## src/rtl/fmiller_pkg.sv

```systemverilog
// Shared types and constants for the FM/Miller receive path.
package fmiller_pkg;

  // Receive sequencer states.
  typedef enum logic [2:0] {
    IDLE    = 3'd0,
    HUNT    = 3'd1,
    LEN     = 3'd2,
    PAYLOAD = 3'd3,
    DRAIN   = 3'd4
  } state_t;

  // Default sync pattern, MSB received first.
  localparam logic [15:0] SYNC_WORD_DEF = 16'h2DD4;

  // Bit order on air for length and payload bytes.
  localparam bit MSB_FIRST = 1'b1;

endpackage

```

## src/rtl/fmiller_rx_ctrl_if.sv

```systemverilog
// Byte stream and frame status between the receive sequencer and its consumer.
interface fmiller_rx_ctrl_if;
  logic [7:0] byte_data;
  logic       byte_valid;
  logic       byte_ready;
  logic [7:0] frame_len;
  logic       frame_start;
  logic       frame_done;
  logic       frame_err;
  logic       busy;

  modport master (
    output byte_data, byte_valid, frame_len, frame_start, frame_done, frame_err, busy,
    input  byte_ready
  );

  modport slave (
    input  byte_data, byte_valid, frame_len, frame_start, frame_done, frame_err, busy,
    output byte_ready
  );
endinterface

```

## src/rtl/fmiller_sync_det.sv

```systemverilog
// Sync word hunter: shifts one sample per strobe and flags a match on the
// value the register would hold after this shift.
module fmiller_sync_det
  import fmiller_pkg::*;
#(
  parameter int                SYNC_W    = 16,
  parameter logic [SYNC_W-1:0] SYNC_WORD = SYNC_W'(SYNC_WORD_DEF)
) (
  input  logic clk2x,
  input  logic rst_n,
  input  logic clr,
  input  logic stb,
  input  logic bit_in,
  output logic match
);

  // Only SYNC_W-1 history bits are needed; the newest bit completes the word.
  logic [SYNC_W-2:0] sreg;
  logic [SYNC_W-1:0] shifted;

  assign shifted = {sreg, bit_in};
  assign match   = stb && !clr && (shifted == SYNC_WORD);

  // History register: cleared while not hunting, shifts on each sample.
  // NOTE: sequential state uses <= so every flop samples pre-edge values.
  always_ff @(posedge clk2x or negedge rst_n) begin
    if (!rst_n)     sreg <= '0;
    else if (clr)   sreg <= '0;
    else if (stb)   sreg <= shifted[SYNC_W-2:0];
  end

endmodule

```

## src/rtl/fmiller_rx_ctrl.sv

```systemverilog
// Receive-side sequencer: hunts sync, reads a length byte, streams payload
// bytes out on valid/ready and reports frame start/done/error.
module fmiller_rx_ctrl
  import fmiller_pkg::*;
#(
  parameter int                SYNC_W    = 16,
  parameter logic [SYNC_W-1:0] SYNC_WORD = SYNC_W'(SYNC_WORD_DEF),
  parameter int                MAX_LEN   = 32
) (
  input  logic clk2x,
  input  logic rst_n,
  input  logic rx_en,
  input  logic dec_bit,
  output logic dec_en,
  fmiller_rx_ctrl_if.master bus
);

  localparam logic [7:0] MAX_LEN_B = 8'(MAX_LEN);

  state_t     state, state_nx;
  logic       phase;
  logic [2:0] bit_cnt;
  logic [7:0] byte_cnt;
  logic [6:0] shreg;
  logic [7:0] samp_byte;
  logic [7:0] frame_len_q, byte_data_q;
  logic       byte_valid_q, start_q, done_q, err_q;
  logic       match, last_bit, xfer, load, collecting, busy_w;
  logic       start_nx, done_nx, err_nx;

  assign busy_w     = state inside {LEN, PAYLOAD, DRAIN};
  assign collecting = state inside {LEN, PAYLOAD};
  assign last_bit   = phase && (bit_cnt == 3'd7);
  assign xfer       = byte_valid_q && bus.byte_ready;
  // Byte as it stands once the current sample is shifted in.
  assign samp_byte  = MSB_FIRST ? {shreg, dec_bit} : {dec_bit, shreg};

  fmiller_sync_det #(.SYNC_W(SYNC_W), .SYNC_WORD(SYNC_WORD)) u_sync_det (
    .clk2x  (clk2x),
    .rst_n  (rst_n),
    .clr    (state != HUNT),
    .stb    (phase),
    .bit_in (dec_bit),
    .match  (match)
  );

  // State register.
  always_ff @(posedge clk2x or negedge rst_n) begin
    if (!rst_n) state <= IDLE;
    else        state <= state_nx;
  end

  // Next state and the event strobes that drive the datapath and pulses.
  // NOTE: every output gets a default first so no path can infer a latch.
  always_comb begin
    state_nx = state;
    start_nx = 1'b0;
    done_nx  = 1'b0;
    err_nx   = 1'b0;
    load     = 1'b0;
    case (state)
      IDLE:    if (rx_en) state_nx = HUNT;
      HUNT:    if (match) begin
                 start_nx = 1'b1;
                 state_nx = LEN;
               end
      LEN:     if (last_bit) begin
                 if (samp_byte == 8'd0 || samp_byte > MAX_LEN_B) begin
                   err_nx   = 1'b1;
                   state_nx = HUNT;
                 end else begin
                   state_nx = PAYLOAD;
                 end
               end
      PAYLOAD: if (last_bit) begin
                 // A transfer this edge frees the hold register for the new byte.
                 if (!byte_valid_q || bus.byte_ready) begin
                   load = 1'b1;
                   if (byte_cnt == 8'd1) state_nx = DRAIN;
                 end else begin
                   err_nx   = 1'b1;
                   state_nx = HUNT;
                 end
               end
      DRAIN:   if (xfer) begin
                 done_nx  = 1'b1;
                 state_nx = HUNT;
               end
      default: state_nx = IDLE;
    endcase
    // Software disable overrides everything; a frame in flight is an abort.
    if (!rx_en) begin
      state_nx = IDLE;
      start_nx = 1'b0;
      done_nx  = 1'b0;
      load     = 1'b0;
      err_nx   = busy_w;
    end
  end

  // Bit timing, sample assembly, counters, hold register and pulses.
  always_ff @(posedge clk2x or negedge rst_n) begin
    if (!rst_n) begin
      phase        <= 1'b0;
      dec_en       <= 1'b0;
      bit_cnt      <= '0;
      byte_cnt     <= '0;
      shreg        <= '0;
      frame_len_q  <= '0;
      byte_data_q  <= '0;
      byte_valid_q <= 1'b0;
      start_q      <= 1'b0;
      done_q       <= 1'b0;
      err_q        <= 1'b0;
    end else begin
      phase  <= (state == IDLE) ? 1'b0 : ~phase;
      dec_en <= (state != IDLE);

      if (collecting) begin
        if (phase) begin
          shreg   <= MSB_FIRST ? samp_byte[6:0] : samp_byte[7:1];
          bit_cnt <= bit_cnt + 3'd1;
        end
      end else begin
        bit_cnt <= '0;
      end

      if (state == LEN && state_nx == PAYLOAD) begin
        frame_len_q <= samp_byte;
        byte_cnt    <= samp_byte;
      end else if (load) begin
        byte_cnt <= byte_cnt - 8'd1;
      end

      if (!rx_en) begin
        byte_valid_q <= 1'b0;
        byte_data_q  <= '0;
      end else if (load) begin
        byte_data_q  <= samp_byte;
        byte_valid_q <= 1'b1;
      end else if (xfer) begin
        byte_valid_q <= 1'b0;
      end

      // frame_err outranks done, done outranks start.
      err_q   <= err_nx;
      done_q  <= done_nx && !err_nx;
      start_q <= start_nx && !err_nx && !done_nx;
    end
  end

  assign bus.byte_data   = byte_data_q;
  assign bus.byte_valid  = byte_valid_q;
  assign bus.frame_len   = frame_len_q;
  assign bus.frame_start = start_q;
  assign bus.frame_done  = done_q;
  assign bus.frame_err   = err_q;
  assign bus.busy        = busy_w;

endmodule

```

## src/flat_wrapper.sv

```systemverilog
// flat-port wrapper written by rule: the top's interface ports become plain ports
module fmiller_rx_ctrl_flat import fmiller_pkg::*;
#(
  parameter int                SYNC_W    = 16,
  parameter logic [SYNC_W-1:0] SYNC_WORD = SYNC_W'(SYNC_WORD_DEF),
  parameter int                MAX_LEN   = 32
)
  (clk2x, rst_n, rx_en, dec_bit, dec_en, bus_byte_data, bus_byte_valid, bus_frame_len, bus_frame_start, bus_frame_done, bus_frame_err, bus_busy, bus_byte_ready);
  fmiller_rx_ctrl_if bus_i ();
  input  logic clk2x;
  input  logic rst_n;
  input  logic rx_en;
  input  logic dec_bit;
  output logic dec_en;
  output wire logic [$bits(bus_i.byte_data)-1:0] bus_byte_data;
  output wire logic [$bits(bus_i.byte_valid)-1:0] bus_byte_valid;
  output wire logic [$bits(bus_i.frame_len)-1:0] bus_frame_len;
  output wire logic [$bits(bus_i.frame_start)-1:0] bus_frame_start;
  output wire logic [$bits(bus_i.frame_done)-1:0] bus_frame_done;
  output wire logic [$bits(bus_i.frame_err)-1:0] bus_frame_err;
  output wire logic [$bits(bus_i.busy)-1:0] bus_busy;
  input wire logic [$bits(bus_i.byte_ready)-1:0] bus_byte_ready;
  assign bus_byte_data = bus_i.byte_data;
  assign bus_byte_valid = bus_i.byte_valid;
  assign bus_frame_len = bus_i.frame_len;
  assign bus_frame_start = bus_i.frame_start;
  assign bus_frame_done = bus_i.frame_done;
  assign bus_frame_err = bus_i.frame_err;
  assign bus_busy = bus_i.busy;
  assign bus_i.byte_ready = bus_byte_ready;
  fmiller_rx_ctrl #(.SYNC_W(SYNC_W), .SYNC_WORD(SYNC_WORD), .MAX_LEN(MAX_LEN)) u_core (.clk2x(clk2x), .rst_n(rst_n), .rx_en(rx_en), .dec_bit(dec_bit), .dec_en(dec_en), .bus(bus_i));
endmodule
```

## config.mk

```make
export PLATFORM = asap7
export DESIGN_NAME = fmiller_rx_ctrl_flat
export DESIGN_NICKNAME = d
export VERILOG_FILES = /design/src/rtl/fmiller_pkg.sv /design/src/rtl/fmiller_rx_ctrl_if.sv /design/src/rtl/fmiller_sync_det.sv /design/src/rtl/fmiller_rx_ctrl.sv /design/src/flat_wrapper.sv
export SDC_FILE = /design/constraint.sdc
export NUM_CORES = 1
export LEC_CHECK = 0
export BUFFER_PORTS_ARGS = -buffer_cell BUFx2_ASAP7_75t_R
export CAP_MARGIN = 30
export CORE_MARGIN = 2
export CORE_UTILIZATION = 35
export CORNER = BC
export CTS_CLUSTER_SIZE = 20
export DETAILED_ROUTE_END_ITERATION = 8
export GPL_ROUTABILITY_DRIVEN = 1
export GPL_TIMING_DRIVEN = 0
export PLACE_DENSITY_LB_ADDON = 0.25
export SLEW_MARGIN = 20
export SYNTH_ARGS = -nofsm -noshare
export SYNTH_HDL_FRONTEND = slang
export SYNTH_SLANG_ARGS = --single-unit
```

## constraint.sdc

```tcl
# times in ps, capacitances in fF
create_clock -name clk2x -period 270 [get_ports clk2x]
set_input_delay 0 -clock clk2x [delete_from_list [all_inputs] [get_ports clk2x]]
set_output_delay 0 -clock clk2x [all_outputs]
set_load 1 [all_outputs]
```

; ---- After elaboration in Yosys (flattened, before gate mapping)
; Index checks and enable logic that the tools add are counted.
[word_totals]
register_bits = 58
input_bits = 5
word_cells = 88
[op_classes]
add_sub_neg = 2
order_cmp = 1
eq_ne = 12
mux = 37
bitwise = 1
reduce_logical = 22
[ops]
columns = op, count
row1 = $mux 8, 4
row2 = $mux 15, 2
row3 = $mux 3, 9
row4 = $mux 1, 19
row5 = $eq 16x14->1 const B, 1
row6 = $pmux 3 s5, 1
row7 = $eq 3x2->1 const B, 3
row8 = $eq 8x1->1 const B, 1
row9 = $gt 8x6->1 const B, 1
row10 = $logic_and 1x1->1, 8
row11 = $logic_not 8->1, 1
row12 = $sub 8x1->8 const B, 1
row13 = $eq 3x3->1 const B, 2
row14 = $ne 3x1->1 const B, 2
row15 = $reduce_bool 2->1, 3
row16 = $reduce_bool 3->1, 2
row17 = $logic_not 1->1, 4
row18 = $ne 2x1->1 const B, 2
row19 = $add 3x1->3 const B, 1
row20 = $eq 3x1->1 const B, 1
row21 = $logic_not 3->1, 1
row22 = $logic_or 1x1->1, 2
row23 = $mux 2, 1
row24 = $pmux 1 s2, 1
row25 = other kinds (2), 2

; ---- Logic depth before layout (Yosys ltp)
; Gate-level depths: netlist (run 1).
[depth]
depth_word = 10
depth_mapped = 9
mapped_depth_nobuf = 7

; ---- Cells and area by module
; A second synthesis (run 1) with hierarchy kept.
[hier_totals]
cells_unflattened = 288
area_unflattened_um2 = 42.355
[by_module_without_submodules]
columns = module, n_inst, cells_per_inst, area_per_inst_um2, seq_area_each_um2
row1 = fmiller_rx_ctrl, 1, 221, 31.945, 16.300
row2 = fmiller_sync_det, 1, 67, 10.410, 5.686

; ---- Worst setup path after synthesis (run 1)
; No wires, ideal clock.
[synth_timing]
kind = reg-to-reg
startpoint = register u_core.state[1]
endpoint = register u_core.byte_cnt[4]
setup_time_ps = 14.8
arrival_ps = 217.9
t_required_ps = 255.2
slack_ps = 37.3
path_stages_with_launch = 9
path_cell_list = DFFASRHQNx1 NAND2x2 OR5x1 OR3x1 OA211x2 OR2x2 BUFx6f NAND3x2 AO32x2
[synth_between]
elab_chain_len = 10
[synth_rtl]
columns = item, line
row1 = start: declaration, fmiller_rx_ctrl.sv:20  ; state_t state, state_nx;
row2 = start signal: assignment, fmiller_rx_ctrl.sv:50  ; else state <= state_nx;
row3 = $ne 3x1->1, fmiller_rx_ctrl.sv:41  ; .clr (state != HUNT),
row4 = $logic_not 1->1, fmiller_sync_det.sv:22  ; assign match = stb && !clr && (shifted == SYNC_WORD);
row5 = $logic_and 1x1->1 (2 in a row), fmiller_sync_det.sv:22
row6 = $mux 3, fmiller_rx_ctrl.sv:63  ; HUNT: if (match) begin
row7 = $pmux 3 s5 *, fmiller_rx_ctrl.sv:61  ; case (state)
row8 = $mux 3 *, fmiller_rx_ctrl.sv:92  ; if (!rx_en) begin
row9 = net u_core.state_nx[0], fmiller_rx_ctrl.sv:20
row10 = $eq 3x2->1 *, fmiller_rx_ctrl.sv:128  ; if (state == LEN && state_nx == PAYLOAD) begin
row11 = $logic_and 1x1->1 *, fmiller_rx_ctrl.sv:128
row12 = $mux 8 or $reduce_bool 2->1 (tied branches), --
row13 = end signal: assignment, fmiller_rx_ctrl.sv:130  ; byte_cnt <= samp_byte;
row14 = end signal: assignment, fmiller_rx_ctrl.sv:132  ; byte_cnt <= byte_cnt - 8'd1;
row15 = end: declaration, fmiller_rx_ctrl.sv:23  ; logic [7:0] byte_cnt;
; The timed path passes the listed nets; every way through them passes the cells marked *.
; A chain may end at the register's enable or synchronous reset.

; ---- Worst setup path in the final report (run 1)
[layout_timing]
startpoint = register u_core.state[2]
endpoint = register u_core.byte_cnt[5]
[layout_between]
elab_chain_len = 10
[layout_rtl]
columns = item, line
row1 = $ne 3x1->1, fmiller_rx_ctrl.sv:41
row2 = $logic_not 1->1, fmiller_sync_det.sv:22
row3 = $logic_and 1x1->1 (2 in a row), fmiller_sync_det.sv:22
row4 = $mux 3, fmiller_rx_ctrl.sv:63
row5 = $pmux 3 s5, fmiller_rx_ctrl.sv:61
row6 = $mux 3, fmiller_rx_ctrl.sv:92
row7 = $eq 3x2->1, fmiller_rx_ctrl.sv:128
row8 = $logic_and 1x1->1, fmiller_rx_ctrl.sv:128
row9 = $mux 8 or $reduce_bool 2->1 (tied branches), --
; Parallel ways exist; a longest one is shown, timed or not.

==> summary.txt, run 1 <==
Worst setup path
  – CP Data Arrival Time: 293 ps
  – CP Launch Type: flop
  – Slowest CP cell: DFFASRHQNx1
  – Crit Reg-Reg Startpoint: u_core.state[2]
  – Crit path max-delay family: simple AND/OR/NAND/NOR gates
  – Critical-path cell list: INVx1 > OR3x1 > NOR2x1 > AND3x1 > BUFx2 > BUFx2 > NOR2x1 > AO221x2
  – Reg2Reg Depth: 8
  – WP buf/inv: 3
  – Crit path from: u_core.state[2]
  – Setup crit end kind: flop
  – Slowest cell delay on critical path: 61 ps
  – Setup slack, reg-to-reg: 17 ps
  – Crit-path max FO: 10
  – Critical path class: reg2reg
  – Worst r2r dst: u_core.byte_cnt[5]
  – Critical path required time: 311 ps

Synth
  – Mean Syn Cell Area: 0.148 um2
  – Synthesis Warnings: 1
  – Post-synth top cells: DFFASRHQNx1 (58), INVx1 (45), NAND2x1 (30)
  – Cell area after synthesis: 42.3 um2
  – Post-synth top area share: 51.9%
  – Async S/R FF share, synth: 100%
  – Synth top area cells: DFFASRHQNx1 (52%), NAND2x1 (6.2%), OA211x2 (4.7%)
  – Synth Register Bits: 58
  – Count leader, synth: DFFASRHQNx1
  – Synth area leader: DFFASRHQNx1
  – Ys flop type: DFFASRHQNx1
  – Post-Syn Instances: 287
  – Post-synthesis cell type count: 32
  – Sequential fraction of the synthesis area: 51.9%

Detailed routing
  – Initial detailed-routing violation count: 36
  – Final WL: 810 um
  – Via count: 2885
  – Vias per inst: 6.06
  – Final ANT Viol Nets: 0
  – DRC: 0
  – Wire per inst: 1.70 um
  – 1st-pass router iterations: 2

Clocking
  – CTS H-Tree Depth: 3
  – Clock transition at the registers of the reported paths: 15 ps
  – CTS tree: done
  – Root Buffer: BUFx4
  – Clk buf depth: 2
  – CTS buffer count: 9
  – Skew-Pair Late Insertion Delay: 46 ps
  – Clock sink total: 58

Timing
  – Final Skew: 2.83 ps
  – Worst hold slack: 0.320 ps
  – Final Max Tran Viols: 0
  – Minimum clock period: 253 ps
  – Worst-margin pin slew: 198 ps
  – Final Hold Vio Count: 0
  – Finish-stage setup viols: 0
  – Total negative slack: 0 ps
  – Highest clock rate: 3960 MHz
  – Max_slew headroom: 38.3%
  – Final period utilization: 93.6%
  – RSZ-0062 raised after global routing: false

Placement
  – GP Congestion: 0.523
  – PortBufs: 26
  – Cells after DPL: 450
  – Final HPWL DP: 587 um

Cells and area
  – Antenna Diode Count: 0
  – Final Non-Filler Cells: 476
  – Final nets: 396
  – Share of cells above drive strength 1: 32.6%
  – Layout area overhead: 21.6%
  – Fillers: 601

Run
  – MaxCap Viol Count: 0

Floorplan
  – Die Ht: 15.0 um
  – Die area: 225 um2
  – Std-Cell Rows: 40
  – Io pins: 27
  – Starting Density: 35.9%
  – Core ar.: 118 um2
  – Die Wd: 15.0 um

Hold path
  – Worst hold path type: in2async

Global routing
  – First-pass GRT wire length: 1350 um
  – Vias in the first global route: 2681
  – Gr ovfl total: 0
  – Total Routing Usage GR: 4.58%
  – Largest net degree at the start of global routing: 59

Power and ir drop
  – P_int: 550 uW
  – PwrDens: 16000 nW/um2
  – Clock power share: 31.1%
  – Flop pwr share: 44.6%
  – Logic pwr share: 24.3%
  – Worst IR drop on VDD: 0.00659 V
  – Leak: 0.0251 uW
  – Sw Ratio: 33.1%
  – P_sw: 272 uW

Status
  – Status: finished, final reports clean
metrics by stage:
stage	total power, uW	setup WS, ps	area (um2)	utilization, %
2_1_floorplan	521	37.3	44.8	-
3_3_place_gp	569	23.3	49.1	41.6
3_5_place_dp	570	21.7	49.1	41.6
4_1_cts	828	19.1	51.5	43.7
5_1_grt	854	9.48	51.5	43.7
6_report	821	17.4	51.5	43.7
final cells by class:
type	count	area, um2	share of cell area (%)
clock buffers	12	1.40	2.72
plain buffers	15	1.24	2.41
flip-flops and latches	58	22.0	42.7
well taps	80	2.33	4.53
repair buffers	36	2.62	5.10
inverters	45	1.97	3.82
clock inverters	4	0.292	0.566
tie cells	58	2.54	4.93
multi-input cells	168	17.1	33.2
worst max-delay path by stage:
stage,to,slack [ps],depth (start not counted)
after global routing,u_core.byte_cnt[5],9,8
final,u_core.byte_cnt[5],17,8
after global placement,u_core.byte_cnt[5],23,8
after floorplan,u_core.byte_cnt[4],37,8
after CTS,u_core.byte_cnt[5],19,8
after detailed placement,u_core.byte_cnt[3],22,8
placed cells by master, fill, tap and decap left out, types with 7 or more instances in the layout:
cell type and instances:
AO21x1 9, INVx1 45, BUFx4 9, TIEHIx1 58
AND3x1 17, OAI21x1 7, NAND2x1 30, OA211x2 17
DFFASRHQNx1 58, OR3x1 8, NOR2x1 15, OA21x2 17
BUFx2 48, AND2x2 12
power groups by stage:
stage	clock [uW]	sequential [uW]	combinational, uW
global placement	0	372	197
global route	271	370	213
detailed placement	0	373	197
floorplan	0	366	154
CTS	259	367	202
finish	255	366	200
per-layer routing:
metal | part of all wire [%] | track usage (%) | routed length [um] | vias to the layer above
M6 | 0 | 0 | 0 | 0
M2 | 44 | 10.9 | 356 | 1635
M4 | 6.9 | 1.52 | 56 | 19
M7 | 0 | 0 | 0 | -
M3 | 47 | 8.41 | 379 | 131
M5 | 2.2 | 1.63 | 18 | 0
M1 | - | - | - | 1100
cell families (layout without fill, tap and decap cells):
group	after synthesis	count (layout)	share of synthesized area (%)
AND/OR/NAND/NOR	98	98	21.4
buffers and inverters	60	112	7.58
XOR/XNOR	5	5	1.89
AO/OA/AOI/OAI	65	65	17.1
flip-flops	58	58	51.9
other	1	58	0.103
timing repair:
action | 4_1_cts | 5_1_grt
endpoints found under the hold margin | 50 | 0
hold buffers | 10 | 0
gates resized for setup | 0 | 0
endpoints found under the setup margin | 0 | 0
setup buffers | 0 | 0
registers in the layout, indices dropped and copies added (netlist names), 3 cells and up:
signal,count
u_core.u_sync_det.sreg,15
u_core.state,3
u_core.byte_cnt,8
u_core.bus.byte_data,8
u_core.shreg,7
u_core.bus.frame_len,8
u_core.bit_cnt,3
worst reg2reg max path, stage delays in order, from the launching register on:
cell and delay (ps):
DFFASRHQNx1 61, INVx1 23, OR3x1 36, NOR2x1 14, AND3x1 22, BUFx2 25, BUFx2 31, NOR2x1 11
AO221x2 25
No activity file was read; power rests on OpenSTA's default activity.
==> run 2, diff against run 1 <==
- BUFFER_PORTS_ARGS: -buffer_cell BUFx2_ASAP7_75t_R -> unset
- DONT_BUFFER_PORTS: unset -> 1
==> summary.txt, run 2 (synthesis results as in run 1) <==
Power and ir drop
  – Sw Ratio: 30.8% (-2.3 points)
  – Leak: 0.0244 uW (-2.6%)
  – Logic pwr share: 21.0% (-3.3 points)
  – Worst IR drop on VDD: 0.00741 V (+12%)
  – Flop pwr share: 42.1% (-2.5 points)
  – Clock power share: 36.9% (+5.8 points)
  – P_sw: 268 uW (-1.1%)
  – PwrDens: 17200 nW/um2 (+8.0%)
  – P_int: 603 uW (+9.7%)

Placement
  – Area after DPL: 47.2 um2 (-3.9%)
  – GP Congestion: 0.522 (-0.21%)
  – PortBufs: 0 (-100%)
  – Final HPWL DP: 560 um (-4.6%)
  – Cells after DPL: 424 (-5.8%)

Timing
  – RSZ-0062 raised after global routing: false
  – Worst hold slack: 2.13 ps (+1.81 ps)
  – Final period utilization: 94.9% (+1.3 points)
  – Max_slew headroom: 33.9% (-4.4 points)
  – Final Max Tran Viols: 0 (unchanged)
  – Worst-margin pin slew: 211 ps (+13.9 ps)
  – Final Skew: 3.00 ps (+0.177 ps)
  – Highest clock rate: 3900 MHz (-1.4%)
  – Final Hold Vio Count: 0 (unchanged)
  – Finish-stage setup viols: 0 (unchanged)
  – Minimum clock period: 256 ps (+3.52 ps)
  – Total negative slack: 0 ps (unchanged)

Floorplan
  – Die Ht: 15.0 um (unchanged)
  – Std-Cell Rows: 40 (unchanged)
  – Core ar.: 118 um2 (unchanged)
  – Starting Density: 35.9% (unchanged)
  – Die area: 225 um2 (unchanged)
  – Die Wd: 15.0 um (unchanged)
  – Io pins: 27 (unchanged)

Cells and area
  – Final instance area: 50.6 um2 (-1.8%)
  – Final nets: 377 (-4.8%)
  – Share of cells above drive strength 1: 29.2% (-3.4 points)
  – Biggest register: u_core.u_sync_det.sreg
  – Most frequent cells in the layout: DFFASRHQNx1 (58), TIEHIx1 (58), INVx1 (45)
  – Max reg flops: 15 (unchanged)
  – Final core utilization: 42.9% (-0.77 points)
  – Antenna Diode Count: 0 (unchanged)
  – Final Non-Filler Cells: 457 (-4.0%)
  – Fillers: 575 (-4.3%)
  – Layout area overhead: 19.5%

Worst setup path
  – Setup slack, reg-to-reg: 14 ps (-4 ps)
  – Crit Reg-Reg Startpoint: u_core.state[2]
  – Setup crit end kind: flop
  – CP Launch Type: flop
  – Slowest cell delay on critical path: 61 ps (about the same)
  – Crit-path max FO: 10 (unchanged)
  – CP Depth: 8 (unchanged)
  – Crit path max-delay family: buffers and inverters
  – Worst r2r dst: u_core.bus.byte_data[0]
  – Reg2Reg Depth: 8 (unchanged)
  – Critical path required time: 302 ps (-8 ps)
  – Critical-path cell list: INVx1 > OR3x1 > NOR2x1 > AND3x1 > BUFx2 > BUFx2 > AO21x1 > BUFx2
  – Critical path class: reg2reg
  – Slowest CP cell: DFFASRHQNx1
  – WP buf/inv: 4 (+1)
  – CP Data Arrival Time: 288 ps (-5 ps)
  – Crit path top cell by count: BUFx2
  – Crit path from: u_core.state[2]
  – End of the critical path: u_core.bus.byte_data[0]

Global routing
  – Vias in the first global route: 2606 (-2.8%)
  – Largest net degree at the start of global routing: 59 (unchanged)
  – First-pass GRT wire length: 1300 um (-3.0%)
  – Gr ovfl total: 0 (unchanged)
  – Total Routing Usage GR: 4.43% (-0.15 points)

Clocking
  – Skew-Pair Late Insertion Delay: 46 ps (about the same)
  – Root Buffer: BUFx4
  – CTS H-Tree Depth: 3 (unchanged)
  – CTS tree: done
  – Clk buf depth: 2 (unchanged)
  – Post-CTS sizing: 0 (unchanged)
  – Clock sink total: 58 (unchanged)
  – CTS buffer count: 9 (unchanged)
  – Clock transition at the registers of the reported paths: 15 ps (about the same)

Detailed routing
  – 1st-pass router iterations: 4 (+2)
  – Final WL: 802 um (-0.99%)
  – Via count: 2846 (-1.4%)
  – DR WL M4: 72 um (+29%)
  – WL M3: 365 um (-3.7%)
  – Final ANT Viol Nets: 0 (unchanged)
  – Wire per inst: 1.75 um (+3.1%)
  – M2 Routed Length: 343 um (-3.7%)
  – DRC: 0 (unchanged)
  – Vias per inst: 6.23 (+2.7%)
  – Initial detailed-routing violation count: 65 (+81%)

Status
  – Status: finished, final reports clean

Run
  – MaxCap Viol Count: 0 (unchanged)

Hold path
  – Worst hold path type: in2reg
run 2: cell types whose count changed in the layout (fill, tap and decap cells not counted):
cell,previous run,this run
BUFx12,1,4
BUFx2,48,28
INVx3,4,2
run 2: what timing repair did:
action | CTS | global route
setup buffers | 0 | 0
hold buffers | 15 | 2
endpoints found under the hold margin | 82 | 4
run 2: how the worst min path moves through the flow:
stage	cells past startpoint	start	slack, ps	endpoint
final	5	bus_byte_ready	2	u_core.bus.frame_done
after global routing	5	bus_byte_ready	2	u_core.bus.frame_done
after global placement	0	rst_n	-13	u_core.phase
after floorplan	0	rst_n	-17	u_core.bit_cnt[0]
after CTS	4	rx_en	0.6	u_core.byte_cnt[4]
after detailed placement	0	rst_n	-13	u_core.phase
run 2: metrics by stage:
stage | setup WS [ps] | power [uW]
floorplan | 37.3 | 521
global placement | 23.3 | 543
detailed placement | 23.9 | 544
CTS | 15.6 | 877
global route | 4.61 | 901
finish | 13.9 | 872
run 2: cell type report:
type / count / area, um2 / area share, %
Sequential cell: 58 / 22.0 / 43.5
Multi-Input combinational cell: 168 / 17.1 / 33.8
Tie cell: 58 / 2.54 / 5.02
Tap cell: 80 / 2.33 / 4.61
Clock buffer: 14 / 2.03 / 4.01
Inverter: 45 / 1.97 / 3.89
Timing Repair Buffer: 17 / 1.24 / 2.45
Buffer: 15 / 1.24 / 2.45
Clock inverter: 2 / 0.146 / 0.288
run 2: power groups by stage:
stage	Clock (uW)	Combinational, uW	Sequential [uW]
finish	322	183	367
global route	336	195	370
detailed placement	0	172	373
CTS	326	185	367
global placement	0	171	372
floorplan	0	154	366
run 2: per-layer routing:
metal	vias to the layer above	part of all wire [%]	GRT usage, %
M3	140	46	8.08
M5	2	2.5	1.68
M6	0	0	0
M1	1062	-	-
M7	-	0	0
M4	21	9.0	1.49
M2	1621	43	10.5
run 2: tightest hold or removal path, stage by stage:
cell	delay (ps)
BUFx2	10
BUFx2	12
BUFx2	14
AND4x1	12
BUFx2	12
==> run 3, diff against run 2 <==
- CORE_MARGIN: 2 -> unset
- CTS_CLUSTER_SIZE: 20 -> 30
- SYNTH_HIERARCHICAL: unset -> 1
- SYNTH_MINIMUM_KEEP_SIZE: unset -> 0
==> summary.txt, run 3 <==
Clocking
  – CTS H-Tree Depth: 3 (unchanged)
  – Clk buf depth: 2 (unchanged)
  – CTS buffer count: 9 (unchanged)
  – Clock sink total: 58 (unchanged)
  – Clock transition at the registers of the reported paths: 15 ps (about the same)
  – CTS tree: done
  – Skew-Pair Late Insertion Delay: 46 ps (about the same)
  – Root Buffer: BUFx4

Worst setup path
  – Critical path class: reg2reg
  – Setup crit end kind: flop
  – Crit Reg-Reg Startpoint: u_core/state[0]
  – Critical path required time: 302 ps (about the same)
  – CP Depth: 11 (+3)
  – WP buf/inv: 4 (unchanged)
  – Worst r2r dst: u_core/bus.frame_len[2]
  – CP Launch Type: flop
  – Critical-path cell list: BUFx6f > OR3x1 > OR4x1 > INVx1 > AND4x2 > INVx1 > OA222x2 > AO211x2 > BUFx6f > NAND2x1 > OA21x2
  – Slowest cell delay on critical path: 44 ps (-18 ps)
  – Slowest CP cell: DFFASRHQNx1
  – End of the critical path: u_core/bus.frame_len[2]
  – CP Data Arrival Time: 295 ps (+7 ps)
  – Setup slack, reg-to-reg: 7 ps (-6 ps)
  – Crit path max-delay family: simple AND/OR/NAND/NOR gates
  – Crit path from: u_core/state[0]
  – Crit-path max FO: 6 (-4)
  – Reg2Reg Depth: 11 (+3)

Floorplan
  – Starting Density: 35.8% (-0.16 points)
  – Die Ht: 13 um (-13%)
  – Io pins: 27 (unchanged)
  – Die area: 169 um2 (-25%)
  – Die Wd: 13 um (-13%)
  – Std-Cell Rows: 40 (unchanged)
  – Core ar.: 118 um2 (+0.50%)

Cells and area
  – Max reg flops: 15 (unchanged)
  – Antenna Diode Count: 0 (unchanged)
  – Biggest register: u_core/u_sync_det/sreg
  – Layout area overhead: 21.0%
  – Share of cells above drive strength 1: 31.6% (+2.4 points)
  – Final instance area: 51.2 um2 (+1.3%)
  – Final Non-Filler Cells: 466 (+2.0%)
  – Most frequent cells in the layout: DFFASRHQNx1 (58), TIEHIx1 (58), INVx1 (48)
  – Fillers: 626 (+8.9%)
  – Final nets: 386 (+2.4%)

Detailed routing
  – Vias per inst: 6.18 (-0.69%)
  – Final WL: 796 um (-0.75%)
  – Via count: 2882 (+1.3%)
  – DRC: 0 (unchanged)
  – 1st-pass router iterations: 4 (unchanged)
  – Final ANT Viol Nets: 0 (unchanged)
  – Wire per inst: 1.71 um (-2.7%)
  – Initial detailed-routing violation count: 98 (+51%)

Run
  – MaxCap Viol Count: 0 (unchanged)

Power and ir drop
  – PwrDens: 12300 nW/um2 (-28%)
  – Worst IR drop on VDD: 0.00374 V (-50%)
  – Leak: 0.0253 uW (+3.3%)

Status
  – Failing checks: negative hold slack
  – Status: finished with violations

Global routing
  – Vias in the first global route: 2579 (-1.0%)
  – M4 usage: 2.37% (+0.88 points)
  – Gr ovfl total: 0 (unchanged)
  – First-pass GRT wire length: 1280 um (-1.6%)
  – Top Usage Layer GRT: M2
  – M3 Track Usage GR: 10.6% (+2.6 points)
  – Global routing M2 resource utilization: 15.0% (+4.5 points)
  – Total Routing Usage GR: 5.99% (+1.6 points)
  – Largest net degree at the start of global routing: 59 (unchanged)

Synth
  – Synthesis Warnings: 34 (+33)
  – Cell area after synthesis: 42.4 um2 (about the same)
  – Post-synthesis cell type count: 29 (-9.4%)
  – Synth area leader: DFFASRHQNx1
  – Async S/R FF share, synth: 100% (unchanged)
  – Post-Syn Instances: 288 (+0.35%)
  – Count leader, synth: DFFASRHQNx1
  – Synth Register Bits: 58 (unchanged)
  – Synth top area cells: DFFASRHQNx1 (52%), NAND2x1 (8.3%), OA211x2 (6.3%)
  – Ys flop type: DFFASRHQNx1
  – Mean Syn Cell Area: 0.147 um2 (-0.31%)
  – Post-synth top cells: DFFASRHQNx1 (58), INVx1 (50), NAND2x1 (40)
  – Sequential fraction of the synthesis area: 51.9% (about the same)
  – Post-synth top area share: 51.9% (about the same)

Placement
  – PortBufs: 0 (unchanged)
  – GP Congestion: 0.543 (+4.1%)
  – Area after DPL: 47.1 um2 (about the same)
  – Cells after DPL: 424 (unchanged)
  – Final HPWL DP: 530 um (-5.4%)

Hold path
  – Worst hold path type: in2async

Timing
  – Max_slew headroom: 38.6% (+4.6 points)
  – Final Skew: 3.45 ps (+0.444 ps)
  – Minimum clock period: 263 ps (+6.39 ps)
  – Worst-margin pin slew: 197 ps (-14.9 ps)
  – Worst hold slack: -1.62 ps (-3.75 ps)
  – Final Hold Vio Count: 1 (+1)
  – RSZ-0062 raised after global routing: false
  – Final period utilization: 97.2% (+2.4 points)
  – Highest clock rate: 3810 MHz (-2.4%)
  – Final Max Tran Viols: 0 (unchanged)
  – Finish-stage setup viols: 0 (unchanged)
[run 3: changes by cell type in the layout (fill, tap and decap cells not counted), sizes merged, moves of 6 or more]
cell	delta
AND3	-7
BUF	+7
INV	+7
NAND2	+9
NOR2	-7
OA211	+6
[run 3: worst min-delay path by stage]
stage                     slack (ps)      startpoint                      end  cells after the start
after floorplan                  -17           rst_n        u_core/bit_cnt[0]                      0
after global placement           -16           rst_n  u_core/bus.frame_len[6]                      0
after detailed placement         -16           rst_n  u_core/bus.frame_len[7]                      0
after CTS                        0.5  bus_byte_ready          u_core/state[2]                      5
after global routing             0.2  bus_byte_ready          u_core/state[2]                      5
final                             -2           rst_n  u_core/bus.frame_len[6]                      2
[run 3: power by group]
part / switching, uW / internal, uW
registers: 19.1 / 241
logic: 49.7 / 40.7
clock network: 125 / 156
total: 194 / 438
[run 3: through the flow]
step	worst slack [ps]	hold slack (ps)	setup TNS, ps	total power (uW)	utilization (%)
after CTS	0.106	0.527	0	631	42.4
after detailed placement	-16.5	-15.8	-158	341	39.8
after floorplan	4.21	-16.9	0	332	-
after global placement	-15.3	-15.7	-144	341	39.8
after global routing	1.62	0.153	0	653	43.3
final	7.46	-1.62	0	632	43.3
[run 3: kinds of logic after synthesis]
kind of cell / after synthesis / synth area share, %
other cells: 2 / 0.207
flops: 58 / 51.9
compound gates: 72 / 19.1
xor+xnor: 4 / 1.51
buf+inv: 65 / 8.43
simple gates: 87 / 18.8
[run 3: area by class of cell]
cell class,count,area (um2),share of cell area (%)
multi-input combinational,163,16.7,32.6
tap,80,2.33,4.55
sequential,58,22.0,42.9
inverter,51,2.32,4.52
clock inverter,3,0.233,0.455
timing repair buffer,27,2.22,4.32
buffer,13,1.28,2.50
clock buffer,13,1.63,3.19
tie,58,2.54,4.95
[run 3: repair_timing]
item	CTS	global route
pin swaps	2	2
gates resized for setup	4	4
setup buffers	2	10
endpoints found under the setup margin	15	10
cloned	0	1
hold endpoints to repair	73	1
hold buffers	13	1
[run 3: metal layers]
layer  wire (um)  part of all wire [%]
M5            22                   2.8
M7             0                     0
M3           362                    45
M4            56                   7.0
M6             0                     0
M2           354                    44
